### src/rtl/rr_decoder_arbiter_pkg.sv
// Shared types and sizes for the round-robin decoder arbiter.
package rr_arb_pkg;

  localparam int N_REQ = 8;
  localparam int IDX_W = 3;
  localparam int CNT_W = 8;

  typedef enum logic [1:0] {
    IDLE  = 2'd0,
    GRANT = 2'd1,
    GAP   = 2'd2
  } state_t;

endpackage

### src/rtl/rr_decoder_arbiter_if.sv
// Request/grant bundle between the requesters (master) and the arbiter (slave).
interface rr_decoder_arbiter_if;
  import rr_arb_pkg::*;

  logic [N_REQ-1:0] req;
  logic [IDX_W-1:0] sel;
  logic             en;
  logic [N_REQ-1:0] grant;
  logic             busy;
  logic             timeout;

  modport master (output req, input sel, en, grant, busy, timeout);
  modport slave  (input req, output sel, en, grant, busy, timeout);

endinterface

### src/rtl/rr_decoder_arbiter_pick.sv
// Round-robin pick: first set request bit at or after ptr, wrapping mod N_REQ.
module rr_priority_pick
  import rr_arb_pkg::*;
(
  input  logic [N_REQ-1:0] req,
  input  logic [IDX_W-1:0] ptr,
  output logic [IDX_W-1:0] idx,
  output logic             valid
);

  logic [2*N_REQ-1:0] req_dbl;
  logic [N_REQ-1:0]   req_rot;
  logic [IDX_W-1:0]   offset;

  // Doubling the vector turns the rotate-right into a plain part-select.
  assign req_dbl = {req, req};
  assign req_rot = req_dbl[ptr +: N_REQ];

  always_comb begin
    offset = '0;
    valid  = 1'b0;
    for (int i = N_REQ - 1; i >= 0; i--) begin
      if (req_rot[i]) begin
        offset = IDX_W'(i);
        valid  = 1'b1;
      end
    end
  end

  assign idx = offset + ptr;

endmodule

### src/rtl/rr_decoder_arbiter.sv
// Round-robin arbiter sharing one 3-to-8 decoder stage between 8 requesters,
// with optional hold timeout and a one-cycle dead gap between owners.
module rr_decoder_arbiter
  import rr_arb_pkg::*;
#(
  parameter int MAX_HOLD = 16
) (
  input  logic                 clk,
  input  logic                 rst,
  rr_decoder_arbiter_if.slave  bus
);

  localparam logic [CNT_W-1:0] HOLD_LAST = CNT_W'(MAX_HOLD - 1);

  state_t           state;
  logic [IDX_W-1:0] ptr;
  logic [CNT_W-1:0] hold_cnt;
  logic [IDX_W-1:0] sel_q;
  logic             en_q;
  logic             timeout_q;
  logic [IDX_W-1:0] pick_idx;
  logic             pick_vld;
  logic             owner_req;
  logic             hold_expired;

  rr_priority_pick u_pick (
    .req   (bus.req),
    .ptr   (ptr),
    .idx   (pick_idx),
    .valid (pick_vld)
  );

  assign owner_req    = bus.req[sel_q];
  assign hold_expired = (MAX_HOLD != 0) && (hold_cnt == HOLD_LAST);

  always_ff @(posedge clk or posedge rst) begin
    if (rst) begin
      state     <= IDLE;
      sel_q     <= '0;
      en_q      <= 1'b0;
      timeout_q <= 1'b0;
      ptr       <= '0;
      hold_cnt  <= '0;
    end else begin
      timeout_q <= 1'b0;
      case (state)
        IDLE: begin
          if (pick_vld) begin
            sel_q    <= pick_idx;
            en_q     <= 1'b1;
            hold_cnt <= '0;
            state    <= GRANT;
          end
        end
        GRANT: begin
          if (hold_cnt != '1) hold_cnt <= hold_cnt + CNT_W'(1);
          // A release on the expiry cycle takes precedence, so no timeout pulse.
          if (!owner_req || hold_expired) begin
            en_q      <= 1'b0;
            ptr       <= sel_q + IDX_W'(1);
            timeout_q <= owner_req;
            state     <= GAP;
          end
        end
        GAP: begin
          state <= IDLE;
        end
        default: begin
          en_q  <= 1'b0;
          state <= IDLE;
        end
      endcase
    end
  end

  assign bus.sel     = sel_q;
  assign bus.en      = en_q;
  assign bus.timeout = timeout_q;
  assign bus.busy    = (state != IDLE);
  assign bus.grant   = en_q ? (N_REQ'(1) << sel_q) : '0;

endmodule

### src/flat_wrapper.sv
// flat-port wrapper written by rule: the top's interface ports become plain ports
module rr_decoder_arbiter_flat import rr_arb_pkg::*;
#(
  parameter int MAX_HOLD = 16
)
  (clk, rst, bus_req, bus_sel, bus_en, bus_grant, bus_busy, bus_timeout);
  rr_decoder_arbiter_if bus_i ();
  input  logic clk;
  input  logic rst;
  input wire logic [$bits(bus_i.req)-1:0] bus_req;
  output wire logic [$bits(bus_i.sel)-1:0] bus_sel;
  output wire logic [$bits(bus_i.en)-1:0] bus_en;
  output wire logic [$bits(bus_i.grant)-1:0] bus_grant;
  output wire logic [$bits(bus_i.busy)-1:0] bus_busy;
  output wire logic [$bits(bus_i.timeout)-1:0] bus_timeout;
  assign bus_i.req = bus_req;
  assign bus_sel = bus_i.sel;
  assign bus_en = bus_i.en;
  assign bus_grant = bus_i.grant;
  assign bus_busy = bus_i.busy;
  assign bus_timeout = bus_i.timeout;
  rr_decoder_arbiter #(.MAX_HOLD(MAX_HOLD)) u_core (.clk(clk), .rst(rst), .bus(bus_i));
endmodule
### config.mk
export PLATFORM = asap7
export DESIGN_NAME = rr_decoder_arbiter_flat
export DESIGN_NICKNAME = d
export VERILOG_FILES = /design/src/rtl/rr_decoder_arbiter_pkg.sv /design/src/rtl/rr_decoder_arbiter_if.sv /design/src/rtl/rr_decoder_arbiter_pick.sv /design/src/rtl/rr_decoder_arbiter.sv /design/src/flat_wrapper.sv
export SDC_FILE = /design/constraint.sdc
export NUM_CORES = 1
export LEC_CHECK = 0
export ABC_AREA = 1
export BUFFER_PORTS_ARGS = -buffer_cell BUFx2_ASAP7_75t_R
export CORE_ASPECT_RATIO = 1.2
export CORE_UTILIZATION = 60
export CORNER = TC
export CTS_BUF_LIST = BUFx4_ASAP7_75t_R
export CTS_CLUSTER_SIZE = 20
export DETAILED_ROUTE_END_ITERATION = 8
export GPL_TIMING_DRIVEN = 0
export PLACE_DENSITY_LB_ADDON = 0.08
export SETUP_SLACK_MARGIN = 15.0
export SLEW_MARGIN = 5
export SYNTH_ARGS = -nofsm -noshare
export SYNTH_HDL_FRONTEND = slang
export SYNTH_SLANG_ARGS = --single-unit
### constraint.sdc
# times in ps, capacitances in fF
create_clock -name clk -period 470 [get_ports clk]
set_input_delay 94 -clock clk [delete_from_list [all_inputs] [get_ports clk]]
set_output_delay 94 -clock clk [all_outputs]
set_load 1 [all_outputs]
# Word-level counts from Yosys, hierarchy flattened
# Index checks and enable logic that the tools add are counted.
dict set report totals {
  latchBits 0
  inputBits 10
  mem_bits_ro 0
  n_memories 0
  regBits 18
  ram_bits 0
}
dict set report classes {
  div_mod_pow 0
  reduce_logical 10
  muxes 30
  eq_ne 7
  shift 2
  n_mul 0
  addsub 3
  order_cmp 1
  n_bitwise 1
}
# operator count
set op_table {}
lappend op_table {{2-to-1 mux 3 bit} 8}
lappend op_table {{2-to-1 mux 8 bit} 3}
lappend op_table {{one-hot mux 8 bit (2 select lines)} 1}
lappend op_table {{indexed part select 16 x 4 -> 8 bit} 1}
lappend op_table {{2-to-1 mux 1 bit} 13}
lappend op_table {{adder 8 x 1 -> 8 bit, second input constant} 1}
lappend op_table {{equality test 8 x 4 -> 1 bit, second input constant} 1}
lappend op_table {{inequality test 8 bit, second input constant} 1}
lappend op_table {{<< shifter 1 x 3 -> 8 bit, first input constant} 1}
lappend op_table {{inequality test 2 x 1 -> 1 bit, second input constant} 3}
lappend op_table {{AND reduction 2 bit} 3}
lappend op_table {{AND reduction 3 bit} 2}
lappend op_table {{less-than comparator 3 x 4 -> 1 bit, second input constant} 1}
lappend op_table {{2-to-1 mux 2 bit} 2}
lappend op_table {{one-hot mux 2 bit (2 select lines)} 1}
lappend op_table {{nonzero test 2 bit} 2}
lappend op_table {{adder 3 x 1 -> 3 bit, second input constant} 1}
lappend op_table {{adder 3 bit} 1}
lappend op_table {{binary-select mux 1 bit (select 3 bit)} 1}
lappend op_table {{one-hot mux 1 bit (3 select lines)} 1}
lappend op_table {{equality test 2 x 1 -> 1 bit, second input constant} 1}
lappend op_table {{equality test 2 bit, second input constant} 1}
lappend op_table {{logical NOT 2 bit} 1}
lappend op_table {{logical NOT 1 bit} 1}
lappend op_table {{other kinds (2)} 2}

# Depth between registers and ports, before layout
# Gate-level depths: netlist of run 1.
dict set report depth {
  depth_word 11
  mapped_depth 14
  mapped_depth_nobuf 14
}

# Hierarchy
# Synthesis of run 1 repeated with hierarchy kept, for this count alone.
dict set report hier_totals {
  cells_unflattened 294
  hier_area_um2 34.788
}
# module area_per_inst_um2 seq_area_each_um2 n_inst cells_each
set by_module_without_submodules {}
lappend by_module_without_submodules {rr_decoder_arbiter 19.756 6.823 1 149}
lappend by_module_without_submodules {rr_priority_pick 15.032 0.000 1 145}

# Worst setup path before layout of run 1
# Ideal clock, no wire load.
dict set report synth_path {
  path_type {reg2reg}
  startpoint {register u_core.ptr[0]}
  endpoint {register u_core.sel_q[2], in the netlist u_core.bus.sel[2]}
  setup_ps 26.6
  arrival_time_ps 371.5
  slack_ps 72.0
  path_stages_with_launch 14
  path_cell_list {DFFASRHQNx1 -> BUFx12f -> NAND2x2 -> AOI21x1 -> OAI21x1 -> NAND2x1 -> AO21x1 -> AND3x1 -> OR3x1 -> NAND2x1 -> FAx1 -> XNOR2x2 -> XNOR2x2 -> OAI21x1}
}
dict set report synth_via {
  elab_chain_len 10
}
# item line_no
set synth_rtl {}
lappend synth_rtl {{from (decl)} rr_decoder_arbiter.sv:16} ;# logic [IDX_W-1:0] ptr;
lappend synth_rtl {{from (signal assigned)} rr_decoder_arbiter.sv:60} ;# ptr <= sel_q + IDX_W'(1);
lappend synth_rtl {{indexed part select 16 x 4 -> 8 bit} rr_decoder_arbiter_pick.sv:17} ;# assign req_rot = req_dbl[ptr +: N_REQ];
lappend synth_rtl {{2-to-1 mux 3 bit / 2-to-1 mux 1 bit (equally long branches) (8 in series)} rr_decoder_arbiter_pick.sv:23} ;# if (req_rot[i]) begin
lappend synth_rtl {{adder 3 bit / AND reduction 2 bit (equally long branches)} n/a}
lappend synth_rtl {{to (signal assigned)} rr_decoder_arbiter.sv:49} ;# sel_q <= pick_idx;
lappend synth_rtl {{to (decl)} rr_decoder_arbiter.sv:18} ;# logic [IDX_W-1:0] sel_q;
# Parallel ways exist; a longest one is shown, timed or not.
# A chain may end at the register's enable or synchronous reset.

# Worst setup path in the final report of run 1
# Ends and elaborated chain as after synthesis.

==> results.sh, run 1 <==
export IMPL_status="completed"
export IMPL_final_max_slew_viol_count=0
export IMPL_insertion_delay_ps=50
export IMPL_initial_utilization=0.6333
export IMPL_yosys_warnings=1
export IMPL_grt_pass1_wl_um=724
export IMPL_grt_overflow_total=0
export IMPL_setup_viol=0
export IMPL_cp_max_fo=6
export IMPL_antennaDiodeCount=0
export IMPL_cts_resized=0
export IMPL_worst_pin_slew_ps=147.2
export IMPL_grtUsageTotal=0.08073
export IMPL_cts_setup_buffers=0
export IMPL_drt_first_pass_iters=2
export IMPL_rows=25
export IMPL_die_area_um2=71.44
export IMPL_tns_ps=0
export IMPL_max_cap_violations=0
export IMPL_async_flop_share=1.000
export IMPL_syn_inst=204
export IMPL_layout_min_cycle_time_ps=420.0
export IMPL_chipHeight_um=9.061
export IMPL_max_freq_mhz=2381
export IMPL_power_density_nw_per_um2=15220
export IMPL_cts_hold_fix_buffers=0
export IMPL_final_cells=297
export IMPL_nNetsFinal=260
export IMPL_wl_m2_um=137
export IMPL_ys_top_cells_by_count="23 x INVx1, 20 x NAND2x1, 18 x DFFASRHQNx1"
export IMPL_wl_um=426
export IMPL_via_count=1791
export IMPL_dp_hpwl_um=361.9
export IMPL_area_delta_synth_final_pct=16.78
export IMPL_endpoint_kind="flip-flop"
export IMPL_cts_max_path_buffers=2
export IMPL_die_w_um=7.884
export IMPL_worstPathRequired_ps=501
export IMPL_grt_max_degree=19
export IMPL_critPathArrivalTime_ps=451
export IMPL_synth_ff_type="DFFASRHQNx1"
export IMPL_cts_num_sinks=18
export IMPL_path_class="flip-flop to flip-flop"
export IMPL_fillers=245
export IMPL_hold_violations=0
export IMPL_rsz0062_at_grt="no"
export IMPL_cts_buffers=3
export IMPL_clkTransAtPathRegs_ps=19
export IMPL_place_ws_ps=47.48
export IMPL_yosys_area_top_type="DFFASRHQNx1"
export IMPL_gp_congestion=0.5166
export IMPL_grt_pass1_vias=1748
export IMPL_yosysTopAreaCellShare=0.2737
export IMPL_placed_cells=294
export IMPL_coreArea_um2=39.37
export IMPL_clock_skew_ps=2.745
export IMPL_ys_seq_elements=18
export IMPL_multi_input_area_um2=16.05
export IMPL_wire_per_inst_um=1.434
export IMPL_power_uw=443.3
export IMPL_regArea_um2=6.823
export IMPL_ir_drop_v=0.007679
export IMPL_synth_area_leaders="DFFASRHQNx1 27%, AOI21x1 8.0%, OAI21x1 7.5%"
export IMPL_drive_gt1_frac=0.2996
export IMPL_fin_ws_ps=49.99
export IMPL_io_buffer_count=23
export IMPL_clockRootBuffer="BUFx4"
export IMPL_period_share=0.8936
export IMPL_yosysSeqAreaShare=0.2737
export IMPL_route_detailed_drc=0
export IMPL_hp_class="flip-flop to flip-flop"
export IMPL_synth_area_um2=24.93
export IMPL_ioPinCount=24
export IMPL_syn_avg_cell_area_um2=0.1222
export IMPL_htreeDepth=1
export IMPL_drt_initial_drc_count=25
export IMPL_synth_most_common_cell="INVx1"
export IMPL_viasPerCell=6.030
export IMPL_ant_nets=0
export IMPL_cts_tree="done"
export IMPL_dr_wl_m4_um=18
export IMPL_wl_m3_um=247
export IMPL_power_leakage_nw=20.32
export IMPL_synth_cell_types=29
export IMPL_max_slew_margin=0.5400
export IMPL_cp_start_kind="flip-flop"
[cell type report]
class                           instances  area share
Timing Repair Buffer                   23     0.05759
Tie cell                               18     0.02704
Buffer                                  6     0.02554
Sequential cell                        18      0.2344
Clock buffer                            3     0.01052
Multi-Input combinational cell        152      0.5513
Tap cell                               50     0.05008
Inverter                               27     0.04357
[final timing paths]
| check | from | slack (ps) | endpoint | depth (start not counted) |
|---|---|---|---|---|
| hold reg to reg | u_core.hold_cnt[7] | 56 | u_core.hold_cnt[7] | 1 |
| setup reg to reg | u_core.ptr[0] | 50 | u_core.bus.sel[2] | 13 |
| min in group asynchronous | rst | 76 | u_core.bus.sel[1] | 2 |
| max in group asynchronous | rst | 366 | u_core.bus.timeout | 2 |
| hold / removal | u_core.hold_cnt[7] | 56 | u_core.hold_cnt[7] | 1 |
| setup / recovery | u_core.ptr[0] | 50 | u_core.bus.sel[2] | 13 |
[power by group]
group	switching (mW)	internal [mW]
Combinational	0.198	0.143
Clock	0.0122	0.0116
Sequential	0.0141	0.0637
[layout by cell type (no fill, tap or decap), drive strengths merged]
master	Yosys	routed
AND2	13	13
AND3	15	15
AND4	1	1
AO21	10	10
AOI21	17	17
BUF	6	32
DFFASRHQN	18	18
FA	1	1
INV	27	27
NAND2	31	31
NAND3	2	2
NOR2	14	14
OA21	1	1
OAI21	16	16
OAI22	4	4
OR2	5	5
OR3	12	12
OR4	2	2
OR5	1	1
TIEHI	1	18
XNOR2	3	3
XOR2	4	4
[state kept, by name, summed over array words and instances (netlist names)]
register and flops:
u_core.hold_cnt 8, u_core.bus.sel 3, u_core.ptr 3, u_core.state 2, u_core.bus.en 1, u_core.bus.timeout 1
[worst max-delay path: stages, from the launching register on]
cell         delay [ps]
DFFASRHQNx1          88
INVx2                32
NAND2x1              28
AOI21x1              18
OR3x1                34
NAND2x1              22
AOI21x1              15
OAI21x1              15
NAND2x1              15
OR2x2                28
FAx1                 23
XNOR2x2              41
XNOR2x2              28
OAI21x1              13
[metal layers]
layer,GRT usage,vias up,part of all wire
M7,0,-,0
M6,0,0,0
M5,0.03399,0,0.054
M4,0.01022,26,0.042
M3,0.1880,58,0.58
M2,0.1551,973,0.32
M1,-,734,-
[kinds of logic after synthesis]
family / Yosys count / share of synthesized area
compound gates: 48 / 0.2170
simple gates: 96 / 0.3737
buf+inv: 33 / 0.08070
other cells: 1 / 0.001754
xor+xnor: 7 / 0.04503
fa+ha+maj: 1 / 0.008187
flops: 18 / 0.2737
[per-stage QoR]
| step | utilization | hold slack, ps | cell area (um^2) |
|---|---|---|---|
| after global routing | 0.7396 | 58.95 | 29.12 |
| after global placement | 0.7319 | 56.02 | 28.81 |
| after detailed placement | 0.7319 | 57.12 | 28.81 |
| after floorplan | - | 54.00 | 25.68 |
| after CTS | 0.7396 | 56.82 | 29.12 |
| final | 0.7396 | 56.17 | 29.12 |
(Power assumes the default switching activity.)
==> run 2, diff against run 1 <==
--- a/config.mk
+++ b/config.mk
@@ -5,12 +5,11 @@
 export SDC_FILE = /design/constraint.sdc
 export NUM_CORES = 1
 export LEC_CHECK = 0
-export ABC_AREA = 1
 export BUFFER_PORTS_ARGS = -buffer_cell BUFx2_ASAP7_75t_R
 export CORE_ASPECT_RATIO = 1.2
 export CORE_UTILIZATION = 60
 export CORNER = TC
-export CTS_BUF_LIST = BUFx4_ASAP7_75t_R
+export CTS_BUF_LIST = BUFx8_ASAP7_75t_R
 export CTS_CLUSTER_SIZE = 20
 export DETAILED_ROUTE_END_ITERATION = 8
 export GPL_TIMING_DRIVEN = 0
@@ -19,4 +18,6 @@
 export SLEW_MARGIN = 5
 export SYNTH_ARGS = -nofsm -noshare
 export SYNTH_HDL_FRONTEND = slang
+export SYNTH_HIERARCHICAL = 1
+export SYNTH_MINIMUM_KEEP_SIZE = 0
 export SYNTH_SLANG_ARGS = --single-unit
==> results.sh, run 2 <==
export IMPL_yosysTopAreaCellShare=0.2685
export IMPL_cts_tree="done"
export IMPL_synth_area_leaders="DFFASRHQNx1 27%, AND2x2 8.6%, AOI21x1 5.5%"
export IMPL_die_w_um=7.941
export IMPL_yosys_area_top_type="DFFASRHQNx1"
export IMPL_hold_violations=0
export IMPL_clkTransAtPathRegs_ps=14
export IMPL_cp_start_kind="flip-flop"
export IMPL_wl_um=483
export IMPL_mostFrequentLayoutCells="25 x BUFx2, 25 x AND2x2, 23 x INVx1"
export IMPL_hold_start="u_core/ptr[2]"
export IMPL_layout_min_cycle_time_ps=428.4
export IMPL_route_detailed_drc=0
export IMPL_ir_drop_v=0.007491
export IMPL_critPathArrivalTime_ps=454
export IMPL_regArea_um2=6.823
export IMPL_multi_input_area_um2=16.08
export IMPL_fin_area_um2=30.05
export IMPL_synth_area_um2=25.41
export IMPL_cts_max_path_buffers=2
export IMPL_drt_first_pass_iters=4
export IMPL_clockRootBuffer="BUFx8"
export IMPL_final_max_slew_viol_count=0
export IMPL_worstHoldEndpoint="u_core/ptr[2]"
export IMPL_grt_pass1_wl_um=810
export IMPL_cp_max_fo=10
export IMPL_coreArea_um2=41.32
export IMPL_max_slew_margin=0.5373
export IMPL_synth_ff_type="DFFASRHQNx1"
export IMPL_max_cap_violations=0
export IMPL_postPlaceCellArea_um2=29.35
export IMPL_cts_resized=0
export IMPL_clock_skew_ps=1.406
export IMPL_tns_ps=0
export IMPL_whs_path_depth=2
export IMPL_max_freq_mhz=2334
export IMPL_r2r_slack_ps=42
export IMPL_rsz0062_at_grt="no"
export IMPL_power_density_nw_per_um2=15490
export IMPL_worst_pin_slew_ps=148.1
export IMPL_ys_top_cells_by_count="25 x AND2x2, 23 x INVx1, 18 x DFFASRHQNx1"
export IMPL_yosysSeqAreaShare=0.2685
export IMPL_via_count=1969
export IMPL_synth_most_common_cell="AND2x2"
export IMPL_reg2reg_depth=13
export IMPL_htreeDepth=1
export IMPL_wire_per_inst_um=1.594
export IMPL_chipHeight_um=9.129
export IMPL_placed_cells=299
export IMPL_syn_avg_cell_area_um2=0.1228
export IMPL_cts_setup_buffers=0
export IMPL_cts_num_sinks=18
export IMPL_timing_rr_start="u_core/ptr[1]"
export IMPL_dp_hpwl_um=395.3
export IMPL_grt_max_degree=19
export IMPL_final_util=0.7272
export IMPL_regMostFlops="u_core/hold_cnt"
export IMPL_drt_initial_drc_count=47
export IMPL_hp_class="flip-flop to flip-flop"
export IMPL_path_class="flip-flop to flip-flop"
export IMPL_grtUsageTotal=0.08683
export IMPL_cts_buffers=3
export IMPL_antennaDiodeCount=0
export IMPL_area_delta_synth_final_pct=18.24
export IMPL_gp_congestion=0.5177
export IMPL_cts_hold_fix_buffers=0
export IMPL_syn_inst=207
export IMPL_worstPathRequired_ps=496
export IMPL_timing_rr_end="u_core/hold_cnt[2]"
export IMPL_drive_gt1_frac=0.3904
export IMPL_io_buffer_count=23
export IMPL_largest_reg_flops=8
export IMPL_status="completed"
export IMPL_insertion_delay_ps=44
export IMPL_power_leakage_nw=22.22
export IMPL_grt_pass1_vias=1862
export IMPL_nNetsFinal=263
export IMPL_initial_utilization=0.6150
export IMPL_ys_seq_elements=18
export IMPL_ant_nets=0
export IMPL_yosys_warnings=34
export IMPL_async_flop_share=1.000
export IMPL_setup_viol=0
export IMPL_synth_cell_types=39
export IMPL_rows=26
export IMPL_endpoint_kind="flip-flop"
export IMPL_ioPinCount=24
export IMPL_fillers=233
export IMPL_viasPerCell=6.498
export IMPL_die_area_um2=72.49
export IMPL_period_share=0.9114
export IMPL_grt_overflow_total=0
export IMPL_final_cells=303
run 2: cell types whose count changed after synthesis, sizes merged, moves of 8 or more:
cell	change
AND2	+14
OAI21	-10
NAND2	-21
OA211	+8
OA21	+10
run 2: per-layer routing:
layer	wire length, um	up-vias	track usage
M1	-	783	-
M2	153	1062	0.1745
M3	279	99	0.1946
M4	28	25	0.01075
M5	22	0	0.03545
M6	0	0	0
M7	0	-	0
run 2: kinds of logic (layout without fill, tap and decap cells):
group,count (synthesis),count (layout),share of synthesized area
other cells,1,18,0.001721
fa+ha+maj,2,2,0.01320
xor+xnor,4,4,0.02639
buf+inv,36,63,0.09696
simple gates,81,81,0.2903
flops,18,18,0.2685
compound gates,65,65,0.3029
run 2: metrics by stage:
stage	hold slack, ps	power [mW]	worst slack (ps)
after floorplan	70.97	0.3776	75.63
after global routing	76.34	0.4835	28.05
final	73.44	0.4654	41.63
after detailed placement	73.46	0.4227	40.90
after CTS	73.59	0.4657	45.44
after global placement	73.16	0.4198	42.80
run 2: how the worst max path moves through the flow:
stage                     depth (start not counted)                  to           from  slack [ps]
after floorplan                                  12   u_core/bus.sel[2]  u_core/ptr[1]          76
after global routing                             13  u_core/hold_cnt[2]  u_core/ptr[1]          28
after global placement                           12  u_core/hold_cnt[2]     bus_req[6]          43
after detailed placement                         13  u_core/hold_cnt[2]  u_core/ptr[1]          41
after CTS                                        13  u_core/hold_cnt[2]  u_core/ptr[1]          45
final                                            13  u_core/hold_cnt[2]  u_core/ptr[1]          42
run 2: report_power, final:
part	leakage, nW	internal, mW	total [mW]	switching (mW)
Sequential	2.98	0.0634	0.0764	0.0130
Combinational	18.3	0.170	0.346	0.176
Clock	0.955	0.0288	0.0435	0.0147
run 2: cell type report:
cell class / count / area share
buffer: 9 / 0.03882
clock buffer: 4 / 0.02329
inverter: 27 / 0.04318
multi-input combinational: 152 / 0.5352
sequential: 18 / 0.2271
tap: 52 / 0.05046
tie: 18 / 0.02620
timing repair buffer: 23 / 0.05580
run 2: worst max-delay path: stages, from the launching register on:
cell	delay, ps
DFFASRHQNx1	55
INVx1	37
INVx5	23
BUFx12f	23
AOI21x1	19
AND2x2	25
OA21x2	27
AND2x2	24
NAND3x1	24
AND3x1	27
BUFx2	32
NOR2x1	30
OR4x1	44
AOI21x1	13
==> run 3, diff against run 2 <==
--- a/config.mk
+++ b/config.mk
@@ -7,13 +7,13 @@
 export LEC_CHECK = 0
 export BUFFER_PORTS_ARGS = -buffer_cell BUFx2_ASAP7_75t_R
 export CORE_ASPECT_RATIO = 1.2
-export CORE_UTILIZATION = 60
+export CORE_UTILIZATION = 54
 export CORNER = TC
 export CTS_BUF_LIST = BUFx8_ASAP7_75t_R
 export CTS_CLUSTER_SIZE = 20
 export DETAILED_ROUTE_END_ITERATION = 8
 export GPL_TIMING_DRIVEN = 0
-export PLACE_DENSITY_LB_ADDON = 0.08
+export PLACE_DENSITY = 0.79
 export SETUP_SLACK_MARGIN = 15.0
 export SLEW_MARGIN = 5
 export SYNTH_ARGS = -nofsm -noshare
==> constraint.sdc (replaced) <==
# times in ps, capacitances in fF
create_clock -name clk -period 370 [get_ports clk]
set_input_delay 74 -clock clk [delete_from_list [all_inputs] [get_ports clk]]
set_output_delay 74 -clock clk [all_outputs]
set_load 1 [all_outputs]
==> results.sh, run 3 (synthesis results as in run 2) <==
export IMPL_status="complete, but fails checks"
export IMPL_violations="setup timing"
export IMPL_clkTransAtPathRegs_ps=14
export IMPL_placed_cells=301
export IMPL_tns_ps=-26.20
export IMPL_area_delta_synth_final_pct=27.60
export IMPL_place_ws_ps=-21.64
export IMPL_wl_m2_um=168
export IMPL_antennaDiodeCount=0
export IMPL_final_cells=323
export IMPL_period_share=1.046
export IMPL_grtUsageTotal=0.08253
export IMPL_cts_max_path_buffers=2
export IMPL_postPlaceCellArea_um2=29.63
export IMPL_cp_start_kind="flip-flop"
export IMPL_hp_class="input port to asynchronous set/reset pin"
export IMPL_dp_hpwl_um=383.1
export IMPL_path_class="flip-flop to flip-flop"
export IMPL_htreeDepth=1
export IMPL_drt_first_pass_iters=4
export IMPL_hold_slack_ps=63.19
export IMPL_max_cap_violations=0
export IMPL_nNetsFinal=281
export IMPL_cts_num_sinks=18
export IMPL_wire_per_inst_um=1.616
export IMPL_ir_drop_v=0.004534
export IMPL_regMostFlops="u_core/hold_cnt"
export IMPL_mostFrequentLayoutCells="23 x BUFx2, 22 x INVx1, 22 x AND2x2"
export IMPL_worstPathRequired_ps=398
export IMPL_viasPerCell=6.520
export IMPL_rsz0062_at_grt="yes"
export IMPL_clockRootBuffer="BUFx8"
export IMPL_drive_gt1_frac=0.4461
export IMPL_max_slew_margin=0.5407
export IMPL_gp_congestion=0.5473
export IMPL_chipHeight_um=9.514
export IMPL_grt_pass1_wl_um=836
export IMPL_critPathMaxStageDelay_ps=69
export IMPL_critPathArrivalTime_ps=415
export IMPL_final_util=0.7163
export IMPL_endpoint_kind="flip-flop"
export IMPL_worst_pin_slew_ps=147.0
export IMPL_initial_utilization=0.5614
export IMPL_crit_family="compound AO/OA/AOI/OAI gates"
export IMPL_wl_um=522
export IMPL_power_density_nw_per_um2=20310
export IMPL_final_max_slew_viol_count=0
export IMPL_fin_area_um2=32.43
export IMPL_route_detailed_drc=0
export IMPL_largest_reg_flops=8
export IMPL_crit_buf_inv=3
export IMPL_fin_ws_ps=-17.06
export IMPL_clock_skew_ps=1.383
export IMPL_max_freq_mhz=2584
export IMPL_wl_m3_um=293
export IMPL_setup_viol=4
export IMPL_ant_nets=0
export IMPL_die_area_um2=78.60
export IMPL_insertion_delay_ps=44
export IMPL_cts_buffers=3
export IMPL_crit_chain="INVx3 > INVx5 > BUFx12f > AOI21x1 > NOR2x1 > AO32x1 > OA31x2 > OA211x2 > NAND2x2 > FAx1 > XOR2x2 > OR3x1 > OA21x2"
export IMPL_coreArea_um2=45.27
export IMPL_layout_min_cycle_time_ps=387.1
export IMPL_grt_overflow_total=0
export IMPL_critPathSlowestCell="DFFASRHQNx1"
export IMPL_via_count=2106
export IMPL_grt_max_degree=19
export IMPL_die_w_um=8.262
export IMPL_power_uw=658.5
export IMPL_ioPinCount=24
export IMPL_dr_wl_m4_um=40
export IMPL_power_leakage_nw=25.32
export IMPL_grt_pass1_vias=1944
export IMPL_cts_hold_fix_buffers=0
export IMPL_cp_max_fo=5
export IMPL_rows=27
export IMPL_cts_tree="done"
export IMPL_io_buffer_count=23
export IMPL_drt_initial_drc_count=37
export IMPL_hold_violations=0
export IMPL_layout_commonest_cell="BUFx2"
run 3: cell count changes in the layout (fill, tap and decap cells not counted), sizes merged:
cell | before | now
BUF | 36 | 53
INV | 27 | 28
run 3: timing repair:
item                       CTS  global route
gates cloned                 2             0
setup buffers               12             4
gates resized for setup      4            10
setup endpoints to repair    6            10
pin swaps                    7             9
run 3: cell type report:
| class | instances | area (um^2) |
|---|---|---|
| inverters | 27 | 1.327 |
| flip-flops and latches | 18 | 6.823 |
| tie cells | 18 | 0.7873 |
| well taps | 54 | 1.575 |
| multi-input cells | 152 | 16.50 |
| repair buffers | 40 | 3.310 |
| fillers | 245 | 12.85 |
| repair inverters | 1 | 0.08748 |
| plain buffers | 9 | 1.312 |
| clock buffers | 4 | 0.6998 |
run 3: routing by layer:
layer  vias up  track usage  share of wire
M2        1135       0.1702           0.32
M6           0            0              0
M1         818            -              -
M5           0      0.02915          0.038
M4          25     0.006911          0.077
M3         128       0.1890           0.56
M7           -            0              0
run 3: report_power, final:
group	total, mW	leakage, nW	internal, mW	switching [mW]
clock	0.0550	0.955	0.0366	0.0184
sequential	0.0982	2.98	0.0806	0.0176
combinational	0.505	21.4	0.262	0.244
total	0.659	25.3	0.379	0.280
run 3: path summary, 6_finish.rpt:
kind	from	endpoint	slack, ps	cells past startpoint
max in group asynchronous	rst	u_core/bus.sel[2]	280	2
min in group clk	u_core/ptr[2]	u_core/ptr[2]	78	2
worst min-delay path	rst	u_core/hold_cnt[2]	63	2
worst max register to register	u_core/ptr[1]	u_core/bus.sel[2]	-17	13
worst max-delay path	u_core/ptr[1]	u_core/bus.sel[2]	-17	13
worst min register to register	u_core/ptr[2]	u_core/ptr[2]	78	2
